===== src/rtl/control_multi_if.sv =====
// control_multi_if: bundle between the multicycle MIPS control unit and its
// datapath. The control unit (master) receives the IR opcode and drives every
// mux select and write strobe. It also drives its debug state and the count of
// retired instructions.
interface control_multi_if #(
  parameter int COUNT_WIDTH = 32
);
  logic [5:0]             opcode;
  logic                   PCWrite;
  logic                   PCWriteCond;
  logic                   PCWriteCondNE;
  logic                   IorD;
  logic                   MemRead;
  logic                   MemWrite;
  logic                   IRWrite;
  logic                   MemtoReg;
  logic                   RegDst;
  logic                   RegWrite;
  logic                   ALUSrcA;
  logic [1:0]             ALUSrcB;
  logic [1:0]             ALUOp;
  logic [1:0]             PCSource;
  logic [3:0]             state;
  logic [COUNT_WIDTH-1:0] instr_count;

  modport master (
    input  opcode,
    output PCWrite, PCWriteCond, PCWriteCondNE, IorD, MemRead, MemWrite,
           IRWrite, MemtoReg, RegDst, RegWrite, ALUSrcA, ALUSrcB, ALUOp,
           PCSource, state, instr_count
  );

  modport slave (
    output opcode,
    input  PCWrite, PCWriteCond, PCWriteCondNE, IorD, MemRead, MemWrite,
           IRWrite, MemtoReg, RegDst, RegWrite, ALUSrcA, ALUSrcB, ALUOp,
           PCSource, state, instr_count
  );
endinterface


===== src/rtl/control_multi.sv =====
// control_multi: Moore FSM controller for the multicycle MIPS datapath.
// There is one shared memory and the IR/MDR/A/B/ALUOut registers. Every
// instruction passes through 3 to 5 states. All datapath controls are decoded
// from the current state only. While reset is high, the write/read strobes are
// forced low, so an aborted instruction has no side effects.
// Optional feature macro: ADDI_EN. When it is defined, the controller supports
// addi through the states ADDI_EX and ADDI_WB. When it is not defined, opcode
// 0x08 is treated as illegal.
module control_multi #(
  parameter int COUNT_WIDTH = 32
) (
  input  logic            clk,
  input  logic            reset,
  control_multi_if.master bus
);

  // State encodings. The debug output exposes these values, so they are fixed.
  localparam logic [3:0] S_IF       = 4'd0;
  localparam logic [3:0] S_ID       = 4'd1;
  localparam logic [3:0] S_MEMADR   = 4'd2;
  localparam logic [3:0] S_MEMRD    = 4'd3;
  localparam logic [3:0] S_MEMWB    = 4'd4;
  localparam logic [3:0] S_MEMWR    = 4'd5;
  localparam logic [3:0] S_RTYPE_EX = 4'd6;
  localparam logic [3:0] S_RTYPE_WB = 4'd7;
  localparam logic [3:0] S_BEQ_EX   = 4'd8;
  localparam logic [3:0] S_BNE_EX   = 4'd9;
  localparam logic [3:0] S_JUMP_EX  = 4'd10;
`ifdef ADDI_EN
  localparam logic [3:0] S_ADDI_EX  = 4'd11;
  localparam logic [3:0] S_ADDI_WB  = 4'd12;
`endif

  // Opcodes taken from IR[31:26]
  localparam logic [5:0] OP_R    = 6'h00;
  localparam logic [5:0] OP_J    = 6'h02;
  localparam logic [5:0] OP_BEQ  = 6'h04;
  localparam logic [5:0] OP_BNE  = 6'h05;
`ifdef ADDI_EN
  localparam logic [5:0] OP_ADDI = 6'h08;
`endif
  localparam logic [5:0] OP_LW   = 6'h23;
  localparam logic [5:0] OP_SW   = 6'h2B;

  logic [3:0]             state_q;
  logic [3:0]             state_d;
  logic [COUNT_WIDTH-1:0] count_q;
  logic [COUNT_WIDTH-1:0] count_d;
  logic                   terminal_s;

  // Decoded controls before the strobes are gated by reset
  logic       pc_write_s;
  logic       pc_write_cond_s;
  logic       pc_write_cond_ne_s;
  logic       iord_s;
  logic       mem_read_s;
  logic       mem_write_s;
  logic       ir_write_s;
  logic       mem_to_reg_s;
  logic       reg_dst_s;
  logic       reg_write_s;
  logic       alu_src_a_s;
  logic [1:0] alu_src_b_s;
  logic [1:0] alu_op_s;
  logic [1:0] pc_source_s;

  // Next-state logic. The opcode matters only in ID and MEMADR.
  // Unused encodings return to IF.
  always_comb begin
    state_d = S_IF;
    case (state_q)
      S_IF: begin
        state_d = S_ID;
      end
      S_ID: begin
        case (bus.opcode)
          OP_LW, OP_SW: state_d = S_MEMADR;
          OP_R:         state_d = S_RTYPE_EX;
          OP_BEQ:       state_d = S_BEQ_EX;
          OP_BNE:       state_d = S_BNE_EX;
          OP_J:         state_d = S_JUMP_EX;
`ifdef ADDI_EN
          OP_ADDI:      state_d = S_ADDI_EX;
`endif
          default:      state_d = S_IF;  // illegal opcode: refetch, not counted
        endcase
      end
      S_MEMADR: begin
        if (bus.opcode == OP_SW) begin
          state_d = S_MEMWR;
        end else if (bus.opcode == OP_LW) begin
          state_d = S_MEMRD;
        end else begin
          state_d = S_IF;
        end
      end
      S_MEMRD:    state_d = S_MEMWB;
      S_RTYPE_EX: state_d = S_RTYPE_WB;
`ifdef ADDI_EN
      S_ADDI_EX:  state_d = S_ADDI_WB;
`endif
      default:    state_d = S_IF;  // terminal states and unreachable codes
    endcase
  end

  // Flag for the last state of a legal instruction. The counter advances on
  // the edge that leaves this state.
  always_comb begin
    terminal_s = 1'b0;
    case (state_q)
      S_MEMWB, S_MEMWR, S_RTYPE_WB, S_BEQ_EX, S_BNE_EX, S_JUMP_EX: terminal_s = 1'b1;
`ifdef ADDI_EN
      S_ADDI_WB: terminal_s = 1'b1;
`endif
      default:   terminal_s = 1'b0;
    endcase
  end

  // Retired-instruction counter. It wraps naturally at 2^COUNT_WIDTH.
  always_comb begin
    if (terminal_s) begin
      count_d = count_q + {{(COUNT_WIDTH-1){1'b0}}, 1'b1};
    end else begin
      count_d = count_q;
    end
  end

  // State and counter registers. Reset takes priority over the increment.
  always_ff @(posedge clk) begin
    if (reset) begin
      state_q <= S_IF;
      count_q <= '0;
    end else begin
      state_q <= state_d;
      count_q <= count_d;
    end
  end

  // Moore decode of the datapath controls. Selects that a state does not use
  // are left at zero.
  always_comb begin
    pc_write_s         = 1'b0;
    pc_write_cond_s    = 1'b0;
    pc_write_cond_ne_s = 1'b0;
    iord_s             = 1'b0;
    mem_read_s         = 1'b0;
    mem_write_s        = 1'b0;
    ir_write_s         = 1'b0;
    mem_to_reg_s       = 1'b0;
    reg_dst_s          = 1'b0;
    reg_write_s        = 1'b0;
    alu_src_a_s        = 1'b0;
    alu_src_b_s        = 2'b00;
    alu_op_s           = 2'b00;
    pc_source_s        = 2'b00;
    case (state_q)
      S_IF: begin
        // Fetch the instruction and compute PC+4 in the same cycle
        mem_read_s  = 1'b1;
        ir_write_s  = 1'b1;
        alu_src_b_s = 2'b01;
        pc_write_s  = 1'b1;
      end
      S_ID: begin
        // Compute the branch target into ALUOut in case this is a branch
        alu_src_b_s = 2'b11;
      end
      S_MEMADR: begin
        alu_src_a_s = 1'b1;
        alu_src_b_s = 2'b10;
      end
      S_MEMRD: begin
        mem_read_s = 1'b1;
        iord_s     = 1'b1;
      end
      S_MEMWB: begin
        mem_to_reg_s = 1'b1;
        reg_write_s  = 1'b1;
      end
      S_MEMWR: begin
        mem_write_s = 1'b1;
        iord_s      = 1'b1;
      end
      S_RTYPE_EX: begin
        alu_src_a_s = 1'b1;
        alu_op_s    = 2'b10;
      end
      S_RTYPE_WB: begin
        reg_dst_s   = 1'b1;
        reg_write_s = 1'b1;
      end
      S_BEQ_EX: begin
        alu_src_a_s     = 1'b1;
        alu_op_s        = 2'b01;
        pc_write_cond_s = 1'b1;
        pc_source_s     = 2'b01;
      end
      S_BNE_EX: begin
        alu_src_a_s        = 1'b1;
        alu_op_s           = 2'b01;
        pc_write_cond_ne_s = 1'b1;
        pc_source_s        = 2'b01;
      end
      S_JUMP_EX: begin
        pc_write_s  = 1'b1;
        pc_source_s = 2'b10;
      end
`ifdef ADDI_EN
      S_ADDI_EX: begin
        alu_src_a_s = 1'b1;
        alu_src_b_s = 2'b10;
      end
      S_ADDI_WB: begin
        reg_write_s = 1'b1;
      end
`endif
      default: begin
        pc_write_s = 1'b0;  // unreachable codes are inert for their one cycle
      end
    endcase
  end

  // Reset gates every state-changing strobe immediately, so a state
  // interrupted by reset has no effect on the datapath.
  assign bus.PCWrite       = pc_write_s         & ~reset;
  assign bus.PCWriteCond   = pc_write_cond_s    & ~reset;
  assign bus.PCWriteCondNE = pc_write_cond_ne_s & ~reset;
  assign bus.MemRead       = mem_read_s         & ~reset;
  assign bus.MemWrite      = mem_write_s        & ~reset;
  assign bus.IRWrite       = ir_write_s         & ~reset;
  assign bus.RegWrite      = reg_write_s        & ~reset;

  assign bus.IorD        = iord_s;
  assign bus.MemtoReg    = mem_to_reg_s;
  assign bus.RegDst      = reg_dst_s;
  assign bus.ALUSrcA     = alu_src_a_s;
  assign bus.ALUSrcB     = alu_src_b_s;
  assign bus.ALUOp       = alu_op_s;
  assign bus.PCSource    = pc_source_s;
  assign bus.state       = state_q;
  assign bus.instr_count = count_q;

endmodule


===== src/flat_wrapper.sv =====
// flat-port wrapper written by rule: the top's interface ports become plain ports
module control_multi_flat 
#(
  parameter int COUNT_WIDTH = 32
)
  (clk, reset, bus_opcode, bus_PCWrite, bus_PCWriteCond, bus_PCWriteCondNE, bus_IorD, bus_MemRead, bus_MemWrite, bus_IRWrite, bus_MemtoReg, bus_RegDst, bus_RegWrite, bus_ALUSrcA, bus_ALUSrcB, bus_ALUOp, bus_PCSource, bus_state, bus_instr_count);
  control_multi_if #(.COUNT_WIDTH(COUNT_WIDTH)) bus_i ();
  input  logic clk;
  input  logic reset;
  input wire logic [$bits(bus_i.opcode)-1:0] bus_opcode;
  output wire logic [$bits(bus_i.PCWrite)-1:0] bus_PCWrite;
  output wire logic [$bits(bus_i.PCWriteCond)-1:0] bus_PCWriteCond;
  output wire logic [$bits(bus_i.PCWriteCondNE)-1:0] bus_PCWriteCondNE;
  output wire logic [$bits(bus_i.IorD)-1:0] bus_IorD;
  output wire logic [$bits(bus_i.MemRead)-1:0] bus_MemRead;
  output wire logic [$bits(bus_i.MemWrite)-1:0] bus_MemWrite;
  output wire logic [$bits(bus_i.IRWrite)-1:0] bus_IRWrite;
  output wire logic [$bits(bus_i.MemtoReg)-1:0] bus_MemtoReg;
  output wire logic [$bits(bus_i.RegDst)-1:0] bus_RegDst;
  output wire logic [$bits(bus_i.RegWrite)-1:0] bus_RegWrite;
  output wire logic [$bits(bus_i.ALUSrcA)-1:0] bus_ALUSrcA;
  output wire logic [$bits(bus_i.ALUSrcB)-1:0] bus_ALUSrcB;
  output wire logic [$bits(bus_i.ALUOp)-1:0] bus_ALUOp;
  output wire logic [$bits(bus_i.PCSource)-1:0] bus_PCSource;
  output wire logic [$bits(bus_i.state)-1:0] bus_state;
  output wire logic [$bits(bus_i.instr_count)-1:0] bus_instr_count;
  assign bus_i.opcode = bus_opcode;
  assign bus_PCWrite = bus_i.PCWrite;
  assign bus_PCWriteCond = bus_i.PCWriteCond;
  assign bus_PCWriteCondNE = bus_i.PCWriteCondNE;
  assign bus_IorD = bus_i.IorD;
  assign bus_MemRead = bus_i.MemRead;
  assign bus_MemWrite = bus_i.MemWrite;
  assign bus_IRWrite = bus_i.IRWrite;
  assign bus_MemtoReg = bus_i.MemtoReg;
  assign bus_RegDst = bus_i.RegDst;
  assign bus_RegWrite = bus_i.RegWrite;
  assign bus_ALUSrcA = bus_i.ALUSrcA;
  assign bus_ALUSrcB = bus_i.ALUSrcB;
  assign bus_ALUOp = bus_i.ALUOp;
  assign bus_PCSource = bus_i.PCSource;
  assign bus_state = bus_i.state;
  assign bus_instr_count = bus_i.instr_count;
  control_multi #(.COUNT_WIDTH(COUNT_WIDTH)) u_core (.clk(clk), .reset(reset), .bus(bus_i));
endmodule

===== config.mk =====
export PLATFORM = asap7
export DESIGN_NAME = control_multi_flat
export DESIGN_NICKNAME = d
export VERILOG_FILES = /design/src/rtl/control_multi_if.sv /design/src/rtl/control_multi.sv /design/src/flat_wrapper.sv
export SDC_FILE = /design/constraint.sdc
export NUM_CORES = 1
export LEC_CHECK = 0
export BUFFER_PORTS_ARGS = -buffer_cell BUFx2_ASAP7_75t_R
export CORE_ASPECT_RATIO = 1.4
export CORE_MARGIN = 1
export CORE_UTILIZATION = 45
export CORNER = WC
export CTS_BUF_LIST = BUFx4_ASAP7_75t_R
export CTS_CLUSTER_DIAMETER = 8
export DETAILED_ROUTE_END_ITERATION = 16
export PLACE_DENSITY = 0.71
export SETUP_SLACK_MARGIN = 50.0
export SLEW_MARGIN = 20
export SYNTH_ARGS = -nofsm -noshare
export SYNTH_HDL_FRONTEND = slang
export SYNTH_SLANG_ARGS = --single-unit

===== constraint.sdc =====
# times in ps, capacitances in fF
create_clock -name clk -period 660 [get_ports clk]
set_input_delay 33 -clock clk [delete_from_list [all_inputs] [get_ports clk]]
set_output_delay 33 -clock clk [all_outputs]
set_load 2 [all_outputs]

===== asap7_excerpts/config.mk =====
# Excerpt of asap7/config.mk
# The design's config.mk overrides what is set with ?=.
export DONT_USE_CELLS          = *x1p*_ASAP7* *xp*_ASAP7*
export DONT_USE_CELLS          += SDF* ICG*
export MIN_ROUTING_LAYER       ?= M2
export MIN_CLK_ROUTING_LAYER   ?= M4
export MAX_ROUTING_LAYER       ?= M7

===== asap7_excerpts/tech.lef =====
# Excerpt of asap7/lef/asap7_tech_1x_201209.lef
LAYER M2
  TYPE ROUTING ;
  DIRECTION HORIZONTAL ;
  WIDTH 0.018 ;
  PITCH 0.045 0.036 ;
END M2
LAYER M3
  TYPE ROUTING ;
  DIRECTION VERTICAL ;
  PITCH 0.036 ;
  WIDTH 0.018 ;
END M3
LAYER M4
  TYPE ROUTING ;
  DIRECTION HORIZONTAL ;
  PITCH 0.048 ;
  WIDTH 0.024 ;
END M4
LAYER M5
  TYPE ROUTING ;
  DIRECTION VERTICAL ;
  PITCH 0.048 ;
  WIDTH 0.024 ;
END M5
LAYER M6
  TYPE ROUTING ;
  DIRECTION HORIZONTAL ;
  PITCH 0.064 ;
  WIDTH 0.032 ;
END M6
LAYER M7
  TYPE ROUTING ;
  DIRECTION VERTICAL ;
  PITCH 0.064 ;
  WIDTH 0.032 ;
  TYPE ROUTING ;
  DIRECTION VERTICAL ;
END M7
# Excerpt of asap7/lef/asap7sc7p5t_28_R_1x_220121a.lef
SITE asap7sc7p5t
  CLASS CORE ;
  SIZE 0.054 BY 0.270 ;
END asap7sc7p5t

===== asap7_excerpts/setRC.tcl =====
# Excerpt of asap7/setRC.tcl
# Resistance in kohm and capacitance in fF, per um of wire. Final timing uses extracted values instead.
set_layer_rc -layer M2 -resistance 4.62311E-02 -capacitance 1.84542E-01
set_layer_rc -layer M3 -resistance 3.63251E-02 -capacitance 1.53955E-01
set_layer_rc -layer M4 -resistance 2.03083E-02 -capacitance 1.89434E-01
set_layer_rc -layer M5 -resistance 1.93005E-02 -capacitance 1.71593E-01
set_layer_rc -layer M6 -resistance 1.18619E-02 -capacitance 1.76146E-01
set_layer_rc -layer M7 -resistance 1.25311E-02 -capacitance 1.47030E-01
set_wire_rc -signal -resistance 3.23151E-02 -capacitance 1.73323E-01
set_wire_rc -clock -resistance 5.13971E-02 -capacitance 1.44549E-01

===== asap7_excerpts/cells.lib =====
/* An excerpt, not the whole library; the values are those that the flow read. Cells: for some kinds
   of gate, the type with the most total area after synthesis of the first run. It also covers part
   of the worst setup path after layout of the first run. Some of that path's arcs have their delay
   table, in full. Of an arc's conditions, only those that set its delay on the path are kept. The
   other tables are samples, cut to their first index points. Units and nominal conditions, the same
   in each file, are given once. Everything else is left out. */
/* asap7/lib/NLDM/asap7sc7p5t_INVBUF_RVT_SS_nldm_220122.lib.gz */
library (asap7sc7p5t_INVBUF_RVT_SS_nldm_211120) {
  delay_model : table_lookup;
  capacitive_load_unit (1,ff);
  leakage_power_unit : "1pW";
  time_unit : "1ps";
  voltage_unit : "1V";
  nom_temperature : 100;
  nom_voltage : 0.63;
  operating_conditions (PVT_0P63V_100C) {
    process : 1;
    temperature : 100;
    voltage : 0.63;
  }
  power_lut_template (power_template_7x7_x1) {
    variable_1 : input_transition_time;
    variable_2 : total_output_net_capacitance;
  }
  cell (INVx1_ASAP7_75t_R) {
    area : 0.04374;
    leakage_power () {
      value : 707.158;
    }
    pin (Y) {
      direction : output;
      function : "!A";
      internal_power () {
        related_pin : "A";
        rise_power (power_template_7x7_x1) {
          index_1 ("5, 10, 20");
          index_2 ("0.72, 1.44");
          values ( \
            "0.0958784, 0.0973585", \
            "0.0931376, 0.0952473", \
            "0.0899971, 0.0914557" \
          );
        }
      }
    }
    pin (A) {
      direction : input;
      capacitance : 0.578766;
    }
  }
}
/* asap7/lib/NLDM/asap7sc7p5t_OA_RVT_SS_nldm_211120.lib.gz */
library (asap7sc7p5t_OA_RVT_SS_nldm_211120) {
  lu_table_template (delay_template_7x7_x1) {
    variable_1 : input_net_transition;
    variable_2 : total_output_net_capacitance;
  }
  cell (OA31x2_ASAP7_75t_R) {
    area : 0.2187;
    pin (Y) {
      direction : output;
      function : "(A1 * B1) + (A2 * B1) + (A3 * B1)";
      timing () {
        related_pin : "A1";
        timing_sense : positive_unate;
        timing_type : combinational;
        cell_rise (delay_template_7x7_x1) {
          index_1 ("5, 10, 20, 40, 80, 160, 320");
          index_2 ("1.44, 2.88, 5.76, 11.52, 23.04, 46.08, 92.16");
          values ( \
            "39.5583, 45.8929, 56.6288, 76.0107, 113.396, 187.48, 335.189", \
            "41.0075, 47.3617, 58.0625, 77.4741, 114.858, 188.915, 336.653", \
            "44.0823, 50.4466, 61.1703, 80.561, 117.95, 192.028, 339.755", \
            "51.0581, 57.365, 68.0816, 87.4607, 124.84, 198.905, 346.632", \
            "63.6343, 70.0246, 80.8085, 100.151, 137.555, 211.662, 359.405", \
            "82.6402, 89.4146, 100.492, 120.187, 157.471, 231.602, 379.323", \
            "110.51, 117.967, 129.418, 148.822, 186.708, 260.881, 408.937" \
          );
        }
      }
    }
    pin (A1) {
      direction : input;
      capacitance : 0.82115;
    }
    pin (A2) {
      direction : input;
      capacitance : 0.825409;
    }
    pin (A3) {
      direction : input;
      capacitance : 1.00409;
    }
    pin (B1) {
      direction : input;
      capacitance : 0.466158;
    }
  }
  cell (OAI21x1_ASAP7_75t_R) {
    area : 0.11664;
    leakage_power () {
      value : 1909.21;
    }
    pin (Y) {
      direction : output;
      function : "(!A1 * !A2) + (!B)";
    }
    pin (A1) {
      direction : input;
      capacitance : 1.02824;
    }
    pin (A2) {
      direction : input;
      capacitance : 0.874367;
    }
    pin (B) {
      direction : input;
      capacitance : 1.16756;
    }
  }
}
/* asap7/lib/NLDM/asap7sc7p5t_SEQ_RVT_SS_nldm_220123.lib */
library (asap7sc7p5t_SEQ_RVT_SS_nldm_220123) {
  lu_table_template (delay_template_7x7) {
    variable_1 : input_net_transition;
    variable_2 : total_output_net_capacitance;
  }
  power_lut_template (passive_power_template_7x1) {
    variable_1 : input_transition_time;
  }
  cell (DFFHQNx1_ASAP7_75t_R) {
    area : 0.2916;
    leakage_power () {
      value : 3148.24;
    }
    pin (QN) {
      direction : output;
      function : "IQN";
      timing () {
        related_pin : "CLK";
        timing_sense : non_unate;
        timing_type : rising_edge;
        cell_rise (delay_template_7x7) {
          index_1 ("5, 10, 20, 40, 80, 160, 320");
          index_2 ("0.72, 1.44, 2.88, 5.76, 11.52, 23.04, 46.08");
          values ( \
            "68.8935, 76.5347, 89.0468, 110.158, 148.157, 222.098, 369.315", \
            "70.7005, 78.3365, 90.8545, 111.962, 149.964, 223.905, 371.122", \
            "74.3807, 82.0118, 94.5251, 115.641, 153.635, 227.579, 374.803", \
            "81.1795, 88.81, 101.323, 122.435, 160.434, 234.392, 381.591", \
            "91.51, 99.1698, 111.686, 132.8, 170.79, 244.732, 391.961", \
            "106.218, 113.873, 126.389, 147.51, 185.513, 259.439, 406.666", \
            "126.752, 134.408, 146.944, 168.06, 206.058, 280.033, 427.459" \
          );
        }
      }
    }
    pin (CLK) {
      direction : input;
      capacitance : 0.446638;
      internal_power () {
        when : "(!D * !QN)";
        fall_power (passive_power_template_7x1) {
          index_1 ("5, 10");
          values ( \
            "0.451302, 0.449199" \
          );
        }
      }
    }
    pin (D) {
      direction : input;
      capacitance : 0.524726;
    }
    ff (IQN,IQNN) {
      clocked_on : "CLK";
      next_state : "!D";
    }
  }
}
/* asap7/lib/NLDM/asap7sc7p5t_SIMPLE_RVT_SS_nldm_211120.lib.gz */
library (asap7sc7p5t_SIMPLE_RVT_SS_nldm_211120) {
  lu_table_template (delay_template_7x7_x1) {
    variable_1 : input_net_transition;
    variable_2 : total_output_net_capacitance;
  }
  cell (AND3x1_ASAP7_75t_R) {
    area : 0.08748;
    leakage_power () {
      value : 1507.8;
    }
    pin (Y) {
      direction : output;
      function : "(A * B * C)";
    }
    pin (A) {
      direction : input;
      capacitance : 0.548668;
    }
    pin (B) {
      direction : input;
      capacitance : 0.511133;
    }
    pin (C) {
      direction : input;
      capacitance : 0.510343;
    }
  }
  cell (OR3x1_ASAP7_75t_R) {
    area : 0.08748;
    leakage_power () {
      value : 1201.74;
    }
    pin (Y) {
      direction : output;
      function : "(A) + (B) + (C)";
    }
    pin (A) {
      direction : input;
      capacitance : 0.549179;
    }
    pin (B) {
      direction : input;
      capacitance : 0.510903;
    }
    pin (C) {
      direction : input;
      capacitance : 0.511424;
    }
  }
  cell (XNOR2x1_ASAP7_75t_R) {
    area : 0.17496;
    pin (Y) {
      direction : output;
      function : "(A * B) + (!A * !B)";
      timing () {
        related_pin : "A";
        timing_sense : positive_unate;
        timing_type : combinational;
        when : "B";
        cell_rise (delay_template_7x7_x1) {
          index_1 ("5, 10, 20, 40, 80, 160, 320");
          index_2 ("0.72, 1.44, 2.88, 5.76, 11.52, 23.04, 46.08");
          values ( \
            "27.4193, 30.7231, 36.1383, 45.9, 64.5585, 101.346, 174.965", \
            "28.8131, 32.0402, 37.6537, 47.4327, 66.0312, 102.878, 176.54", \
            "32.1483, 35.2564, 40.7383, 50.6525, 69.3017, 106.168, 179.838", \
            "38.2781, 41.4944, 47.0468, 56.9055, 75.4783, 112.361, 185.984", \
            "47.9621, 51.3256, 56.9706, 66.975, 85.8475, 122.771, 196.371", \
            "61.6321, 65.2387, 71.038, 81.2848, 100.094, 137.213, 210.16", \
            "80.435, 84.5151, 90.9375, 101.409, 120.377, 157.571, 231.316" \
          );
        }
      }
    }
    pin (A) {
      direction : input;
      capacitance : 1.3931;
    }
    pin (B) {
      direction : input;
      capacitance : 1.40192;
    }
  }
}

; Use of the excerpt's cells after synthesis of the first run
[synth_cells_by_type]
columns = cell_type, n, area_um2
row1 = DFFHQNx1, 36, 10.498
row2 = INVx1, 48, 2.100
row3 = OR3x1, 24, 2.100
row4 = OAI21x1, 17, 1.983
row5 = AND3x1, 20, 1.750
row6 = OA31x2, 2, 0.437
row7 = XNOR2x1, 1, 0.175
row8 = types not in the excerpt (23), 134, 14.041
row9 = all cells, 282, 33.082

; Cell delays on the worst setup path of the routed design of the first run
; Loads are pin plus wire capacitance. Wire resistance can move a delay away from a plain table lookup.
[layout_path_start]
path_type = reg2reg
launch_clock_arrival_ps = 79.0
[layout_arcs]
columns = cell_type, arc, edges, wire_delay_in_ps, input_slew_ps, fanout, load_fF, cell_delay_ps
row1 = DFFHQNx1, CLK->QN, rise->rise, 0.0, 33.3, 14, 10.78, 152.4
row2 = XNOR2x1, A->Y, rise->rise, 0.4, 173.3, 2, 1.47, 66.9
row3 = AO211x2, B->Y, rise->rise, 0.2, 59.4, 18, 14.37, 93.6
row4 = OR3x1, B->Y, rise->rise, 2.8, 116.6, 5, 3.71, 63.8
row5 = OA31x2, A1->Y, rise->rise, 0.2, 60.4, 1, 0.58, 53.7
row6 = OA21x2, A1->Y, rise->rise, 0.0, 16.2, 1, 0.84, 31.4
[layout_path_end]
t_arrival_ps = 544.5
required_time_ps = 721.1
path_slack_ps = 176.6

==> results_tabular.tex, run 1 <==
\begin{tabular}{lr}
\hline
Metric & Value \\
\hline
\multicolumn{2}{l}{\textbf{Floorplan}} \\
\quad Area enclosed by the die boundary & roughly 110 um2 \\
\quad Floorplan row count & 37 \\
\quad Area of the core & around 72 um2 \\
\quad Die Y-Extent & 12.1 um \\
\quad Starting Density & a little under half \\
\quad Die extent in x & between 9 and 10 um \\
\quad I/O pin total & 61 \\
\multicolumn{2}{l}{\textbf{Drt}} \\
\quad Length of routed wiring on M2 & roughly 240 um \\
\quad Detailed-route via count & roughly 2.6k \\
\quad Detail Route Antenna Nets & 0 \\
\quad Final wirelength & 676 um \\
\quad M3 routed wirelength & between 300 and 400 um \\
\quad Initial drt markers & 20 \\
\quad Routed vias/inst & around 6.4 \\
\quad Average wire per standard cell & approximately 1.7 um \\
\quad Pre-Repair DR Iteration Count & 4 \\
\quad Detailed-route DRC error count & 0 \\
\quad M4 WL & 47 um \\
\multicolumn{2}{l}{\textbf{STA}} \\
\quad Final setup violation count & 0 \\
\quad Hold Vio Cnt, Final & 0 \\
\quad Setup Skew & between 5 and 6 ps \\
\quad Highest clock rate & between 2000 and 2500 MHz \\
\quad Time the final worst path needs with I/O delays and setup & roughly 480 ps \\
\quad Share of the cycle needed by the critical path after routing & 73.2\% \\
\quad Worst setup slack after layout & around 180 ps \\
\quad Final count of pins violating max slew & 0 \\
\quad Aggregate negative setup slack & 0 ps \\
\quad Slew Limit Headroom & a little under half \\
\quad Slew at the pin closest to its max-slew limit & approximately 170 ps \\
\quad Setup repair after global routing missed its margin & false \\
\multicolumn{2}{l}{\textbf{Clock tree}} \\
\quad Max clock buf depth & 2 \\
\quad Deepest level of the CTS H-tree & 2 \\
\quad Inserted Clock Buffers & 5 \\
\quad Clock Latency Late Sink & around 80 ps \\
\quad Number of gates resized after CTS & 0 \\
\quad Clock sink count & 36 \\
\quad TritonCTS clock tree & built \\
\quad \# Post-CTS Setup Buffers & 0 \\
\quad Clock input transition at the sequential cells of the worst setup and hold paths & about 33 ps \\
\quad Clock root buffer master & BUFx4 \\
\multicolumn{2}{l}{\textbf{Critical path}} \\
\quad Delay of the slowest cell on the worst path & 152 ps \\
\quad Category of cells accounting for the largest share of critical-path delay & compound AO/OA/AOI/OAI gates \\
\quad Slowest library cell on the worst path & DFFHQNx1 \\
\quad Crit Path Max Fanout & 18 \\
\quad Crit path buf inv count & 0 \\
\quad Start-to-end type of the worst setup path & flop to flop \\
\quad Cell breakdown of the critical path & XNOR2x1 > AO211x2 > OR3x1 > OA31x2 > OA21x2 \\
\quad Nature of the critical path startpoint & flop \\
\quad Critical path capture point type & flop \\
\quad Data arrival time of the worst path & $\sim$540 ps \\
\quad Required time reported for the critical path endpoint & between 700 and 800 ps \\
\multicolumn{2}{l}{\textbf{Power and ir drop}} \\
\quad Cell internal power dissipation & about 67 uW \\
\quad Worst supply voltage drop on vdd & just under 0.0009 V \\
\quad Switching share of total power & 23.8\% \\
\quad Net switching power figure & 21.3 uW \\
\quad Standby leakage power & $\sim$540 nW \\
\quad Fraction of power consumed by combinational cells & around 8\% \\
\quad Power per standard cell area & roughly 2300 nW/um2 \\
\quad Power share of the sequential group & 57.6\% \\
\quad Clk pwr share & between 30\% and 40\% \\
\multicolumn{2}{l}{\textbf{Global route}} \\
\quad Pin count of the biggest net entering global routing & 30 \\
\quad Overall Global Routing Usage & 7.35\% \\
\quad Via count of the first global-routing pass & 2559 \\
\quad First-pass GRT wire length & about 1.1 mm \\
\quad Grt total ovfl & 0 \\
\multicolumn{2}{l}{\textbf{Synth}} \\
\quad Number of distinct library cells after synthesis & 30 \\
\quad Flip-flop and latch count after synthesis & 36 \\
\quad Net count of the mapped netlist & 290 \\
\quad Cells after Synth & approximately 280 \\
\quad Top FF cell, synth & DFFHQNx1 \\
\quad Synth Cell Area & 33.1 um2 \\
\quad Number of warnings printed during yosys synthesis & 1 \\
\quad Register area share after synthesis & approximately a third \\
\quad Share of synthesized registers carrying an async set or reset & 0\% \\
\quad Average cell area after synthesis & about 0.12 um2 \\
\multicolumn{2}{l}{\textbf{Status}} \\
\quad Status & finished clean \\
\multicolumn{2}{l}{\textbf{Placed design}} \\
\quad Placed cell area & around 38 um2 \\
\quad Final GP Congestion & approximately 0.53 \\
\quad Number of port buffers & 60 \\
\quad HPWL after detailed placement & $\sim$530 um \\
\quad Dpl ws & approximately 180 ps \\
\multicolumn{2}{l}{\textbf{Layout}} \\
\quad Fraction of layout cells with a size suffix above 1 & roughly two fifths \\
\quad NumNets Final & $\sim$340 \\
\quad Antenna diode instance count & 0 \\
\quad Cell area after layout & 39.1 um2 \\
\quad Post-synthesis to final-layout area growth & 18.3\% \\
\multicolumn{2}{l}{\textbf{Run}} \\
\quad Number of violations of the max-capacitance limit & 0 \\
\multicolumn{2}{l}{\textbf{Hold path}} \\
\quad Path category of the worst min-delay check & input port to flop \\
\hline
\end{tabular}
per-layer routing:
layer / GRT usage (%) / part of all wire [%] / up-vias
M1: - / - / 1058
M2: 13.9 / 35 / 1354
M3: 16.3 / 54 / 133
M4: 2.70 / 7.0 / 47
M5: 2.74 / 4.6 / 0
M6: 0 / 0 / 0
M7: 0 / 0 / -
sequential cells by signal, summed over array words and instances (netlist names):
register and flops:
u_core.bus.state 4, u_core.bus.instr_count 32
power by group through the flow:
| stage | Clock [mW] | Combinational [mW] | Sequential (mW) |
|---|---|---|---|
| final | 0.0309 | 0.00694 | 0.0515 |
| after global routing | 0.0328 | 0.00724 | 0.0514 |
| after CTS | 0.0311 | 0.00698 | 0.0515 |
| after global placement | 0 | 0.00677 | 0.0535 |
| after detailed placement | 0 | 0.00682 | 0.0535 |
| after floorplan | 0 | 0.00536 | 0.0531 |
worst reg2reg max path, stage delays in order, from the launching register on:
cell and delay [ps]:
DFFHQNx1 152, XNOR2x1 67, AO211x2 94, OR3x1 67, OA31x2 54, OA21x2 31
cell usage after synthesis (all sizes together) (4+ instances only):
master | number | area (um2)
NAND2 | 4 | 0.408
OR2 | 15 | 1.34
OA211 | 7 | 0.816
OR3 | 24 | 2.10
AND2 | 14 | 1.22
OAI21 | 17 | 1.98
BUF | 19 | 1.44
AND4 | 7 | 0.714
OR4 | 23 | 2.39
OA21 | 9 | 0.919
XNOR2 | 11 | 1.78
AND3 | 20 | 1.75
OR5 | 6 | 0.700
NOR2 | 6 | 0.525
DFFHQN | 36 | 10.5
AOI21 | 4 | 0.467
INV | 49 | 2.16
kinds of logic after synthesis:
group	after synthesis	synth area share (%)
AOI/OAI and AO/OA	44	16.4
DFF	36	31.7
and+or+nand+nor	121	34.7
xor gates and xnor gates	13	6.35
buffers and inverters	68	10.9
final timing paths:
kind,from,to,slack (ps),cells after the start
max reg2reg,u_core.bus.state[2],u_core.bus.instr_count[26],177,5
min reg2reg,u_core.bus.instr_count[6],u_core.bus.instr_count[6],89,1
max,u_core.bus.state[2],u_core.bus.instr_count[26],177,5
min,reset,u_core.bus.instr_count[28],5,3
stage by stage:
stage	utilization (%)	instances	hold slack, ps	power, mW
4_1_cts	54.5	408	7.44	0.0895
2_1_floorplan	-	282	51.4	0.0585
5_1_grt	54.5	408	5.67	0.0914
6_report	54.5	408	4.79	0.0893
3_3_place_gp	53.3	398	72.6	0.0603
3_5_place_dp	53.3	398	74.1	0.0603
layout by cell type (no fill, tap or decap):
master	netlist	layout
AND2x2	14	14
AND3x1	20	20
AND4x1	7	7
AO211x2	1	1
AO21x1	2	2
AO31x2	1	1
AOI21x1	4	4
BUFx2	15	63
BUFx4	0	6
DFFHQNx1	36	36
INVx1	48	48
INVx2	1	2
INVx3	0	1
NAND2x1	3	3
NAND2x2	1	1
NOR2x1	6	6
NOR3x1	2	2
OA211x2	7	7
OA21x2	9	9
OA31x2	2	2
OAI21x1	17	17
OAI22x1	1	1
OR2x2	14	14
OR2x4	1	1
OR3x1	24	24
OR4x1	20	20
OR4x2	3	3
OR5x1	6	6
XNOR2x1	1	1
XNOR2x2	10	10
XOR2x2	2	2
cell type report:
type | count | area [um2]
inverter | 49 | 2.16
timing repair buffer | 63 | 4.59
fill | 431 | 32.6
clock inverter | 2 | 0.131
clock buffer | 6 | 0.612
multi-input combinational | 178 | 19.0
tap | 74 | 2.16
sequential | 36 | 10.5
timing repair:
action | in CTS | in global routing
hold endpoints to repair | 2 | 0
endpoints found under the setup margin | 0 | 0
hold buffers | 2 | 0
Note: power is estimated with default switching activity, not from simulation.
==> run 2, diff against run 1 <==
- clock period: 660 -> 470 ps (I/O delays scaled with it)
==> results_tabular.tex, run 2 (synthesis results as in run 1) <==
\begin{tabular}{lr}
\hline
Metric & Value \\
\hline
\multicolumn{2}{l}{\textbf{Status}} \\
\quad Status & finished clean \\
\multicolumn{2}{l}{\textbf{Placed design}} \\
\quad Placed cell area & 39.6 um2 \\
\quad Number of port buffers & 60 \\
\quad Final GP Congestion & around 0.53 \\
\quad HPWL after detailed placement & around 560 um \\
\quad Cells after DPL & between 400 and 500 \\
\quad Dpl ws & between 40 and 50 ps \\
\multicolumn{2}{l}{\textbf{Global route}} \\
\quad First-pass GRT wire length & $\sim$1.2 mm \\
\quad Overall Global Routing Usage & about 8.0\% \\
\quad Pin count of the biggest net entering global routing & 30 \\
\quad Via count of the first global-routing pass & about 2.6k \\
\quad Grt total ovfl & 0 \\
\multicolumn{2}{l}{\textbf{Layout}} \\
\quad Post-synthesis to final-layout area growth & 28.6\% \\
\quad Fin cells & 450 \\
\quad Antenna diode instance count & 0 \\
\quad Most common cell after layout, fill and taps aside & BUFx2 \\
\quad NumNets Final & between 300 and 400 \\
\quad Commonest non-fill, non-tap cells in the layout & 99 x BUFx2, 46 x INVx1, 36 x DFFHQNx1, 22 x OR3x1 \\
\quad Fraction of layout cells with a size suffix above 1 & around 49\% \\
\quad Core occupancy in the finished layout & between 50\% and 60\% \\
\quad Max FFs per register & 32 \\
\quad Cell area after layout & around 43 um2 \\
\multicolumn{2}{l}{\textbf{Clock tree}} \\
\quad Clock root buffer master & BUFx4 \\
\quad TritonCTS clock tree & built \\
\quad Clock sink count & 36 \\
\quad Clock Latency Late Sink & $\sim$80 ps \\
\quad Deepest level of the CTS H-tree & 2 \\
\quad Clock input transition at the sequential cells of the worst setup and hold paths & roughly 32 ps \\
\quad Max clock buf depth & 2 \\
\quad Inserted Clock Buffers & 5 \\
\multicolumn{2}{l}{\textbf{STA}} \\
\quad Highest clock rate & around 2400 MHz \\
\quad Worst setup slack after layout & between 50 and 60 ps \\
\quad Setup Skew & approximately 4.9 ps \\
\quad Final setup violation count & 0 \\
\quad Time the final worst path needs with I/O delays and setup & 419 ps \\
\quad Slew at the pin closest to its max-slew limit & between 150 and 200 ps \\
\quad Final count of pins violating max slew & 0 \\
\quad Share of the cycle needed by the critical path after routing & about nine tenths \\
\quad Aggregate negative setup slack & 0 ps \\
\quad Hold Vio Cnt, Final & 0 \\
\quad Slew Limit Headroom & about half \\
\quad Worst hold-check slack & around 2.5 ps \\
\quad Setup repair after global routing missed its margin & true \\
\multicolumn{2}{l}{\textbf{Floorplan}} \\
\quad Area enclosed by the die boundary & approximately 110 um2 \\
\quad Die extent in x & 9.25 um \\
\quad I/O pin total & 61 \\
\quad Die Y-Extent & between 10 and 15 um \\
\quad Floorplan row count & 37 \\
\quad Area of the core & a little over 70 um2 \\
\quad Starting Density & a little under half \\
\multicolumn{2}{l}{\textbf{Run}} \\
\quad Number of violations of the max-capacitance limit & 0 \\
\multicolumn{2}{l}{\textbf{Critical path}} \\
\quad Data arrival time of the worst path & between 400 and 500 ps \\
\quad Crit Path Max Fanout & 8 \\
\quad Slowest library cell on the worst path & DFFHQNx1 \\
\quad Start-to-end type of the worst setup path & flop to flop \\
\quad Nature of the critical path startpoint & flop \\
\quad Critical path capture point type & flop \\
\quad Cell breakdown of the critical path & BUFx3 > XOR2x2 > AO211x2 > OR4x1 > OR5x1 > AND3x1 \\
\quad Required time reported for the critical path endpoint & approximately 550 ps \\
\quad Crit path buf inv count & 1 \\
\quad Delay of the slowest cell on the worst path & 96 ps \\
\quad Category of cells accounting for the largest share of critical-path delay & simple AND/OR/NAND/NOR gates \\
\multicolumn{2}{l}{\textbf{Hold path}} \\
\quad Path category of the worst min-delay check & input port to flop \\
\multicolumn{2}{l}{\textbf{Drt}} \\
\quad Final wirelength & between 700 and 800 um \\
\quad Initial drt markers & 19 \\
\quad Routed vias/inst & $\sim$6.2 \\
\quad Average wire per standard cell & about 1.6 um \\
\quad Detailed-route DRC error count & 0 \\
\quad Detailed-route via count & roughly 2.8k \\
\quad Pre-Repair DR Iteration Count & 2 \\
\quad Detail Route Antenna Nets & 0 \\
\multicolumn{2}{l}{\textbf{Power and ir drop}} \\
\quad Standby leakage power & about 610 nW \\
\quad Power per standard cell area & $\sim$3000 nW/um2 \\
\quad Worst supply voltage drop on vdd & 0.00110 V \\
\quad Post-route total power & 127 uW \\
\hline
\end{tabular}
run 2: cell count changes in the layout (fill, tap and decap cells not counted), moves of 2 or more:
| cell | delta |
|---|---|
| OR3x1 | -2 |
| INVx2 | +2 |
| OR3x2 | +2 |
| INVx1 | -2 |
| BUFx3 | +4 |
| BUFx2 | +36 |
run 2: final timing paths:
check,from,endpoint,slack (ps),cells after the start
setup / recovery,u_core.bus.state[2],u_core.bus.instr_count[29],51,6
hold / removal,bus_opcode[4],u_core.bus.state[3],3,4
setup reg to reg,u_core.bus.state[2],u_core.bus.instr_count[29],51,6
hold reg to reg,u_core.bus.instr_count[6],u_core.bus.instr_count[6],92,1
run 2: power by group:
group / internal, mW / switching (mW) / leakage [nW]
Sequential: 0.0714 / 0.000182 / 90.5
Clock: 0.0213 / 0.0231 / 12.3
Combinational: 0.00462 / 0.00578 / 511
run 2: layer usage:
layer,GRT usage (%),vias to the layer above,wire (um)
M7,0,-,0
M6,0,0,0
M1,-,1144,-
M3,17.4,147,378
M2,15.1,1470,258
M5,3.30,0,33
M4,3.17,36,63
run 2: what timing repair did:
| action | 4_1_cts | 5_1_grt |
|---|---|---|
| resized for setup | 2 | 4 |
| hold endpoints to repair | 4 | 0 |
| pin swaps | 4 | 14 |
| hold buffers | 3 | 0 |
| setup buffers | 12 | 9 |
| endpoints found under the setup margin | 8 | 21 |
| cloned | 0 | 1 |
run 2: area by class of cell:
class                      instances  area [um2]
clock buffer                       7       0.714
timing repair buffer             104        7.68
tap                               74        2.16
inverter                          49        2.19
fill                             433        29.2
sequential                        36        10.5
multi-input combinational        179        19.2
clock inverter                     1      0.0583
run 2: worst reg2reg max path, stage by stage (launching register included):
cell	delay, ps
DFFHQNx1	96
BUFx3	39
XOR2x2	47
AO211x2	53
OR4x1	82
OR5x1	72
AND3x1	28
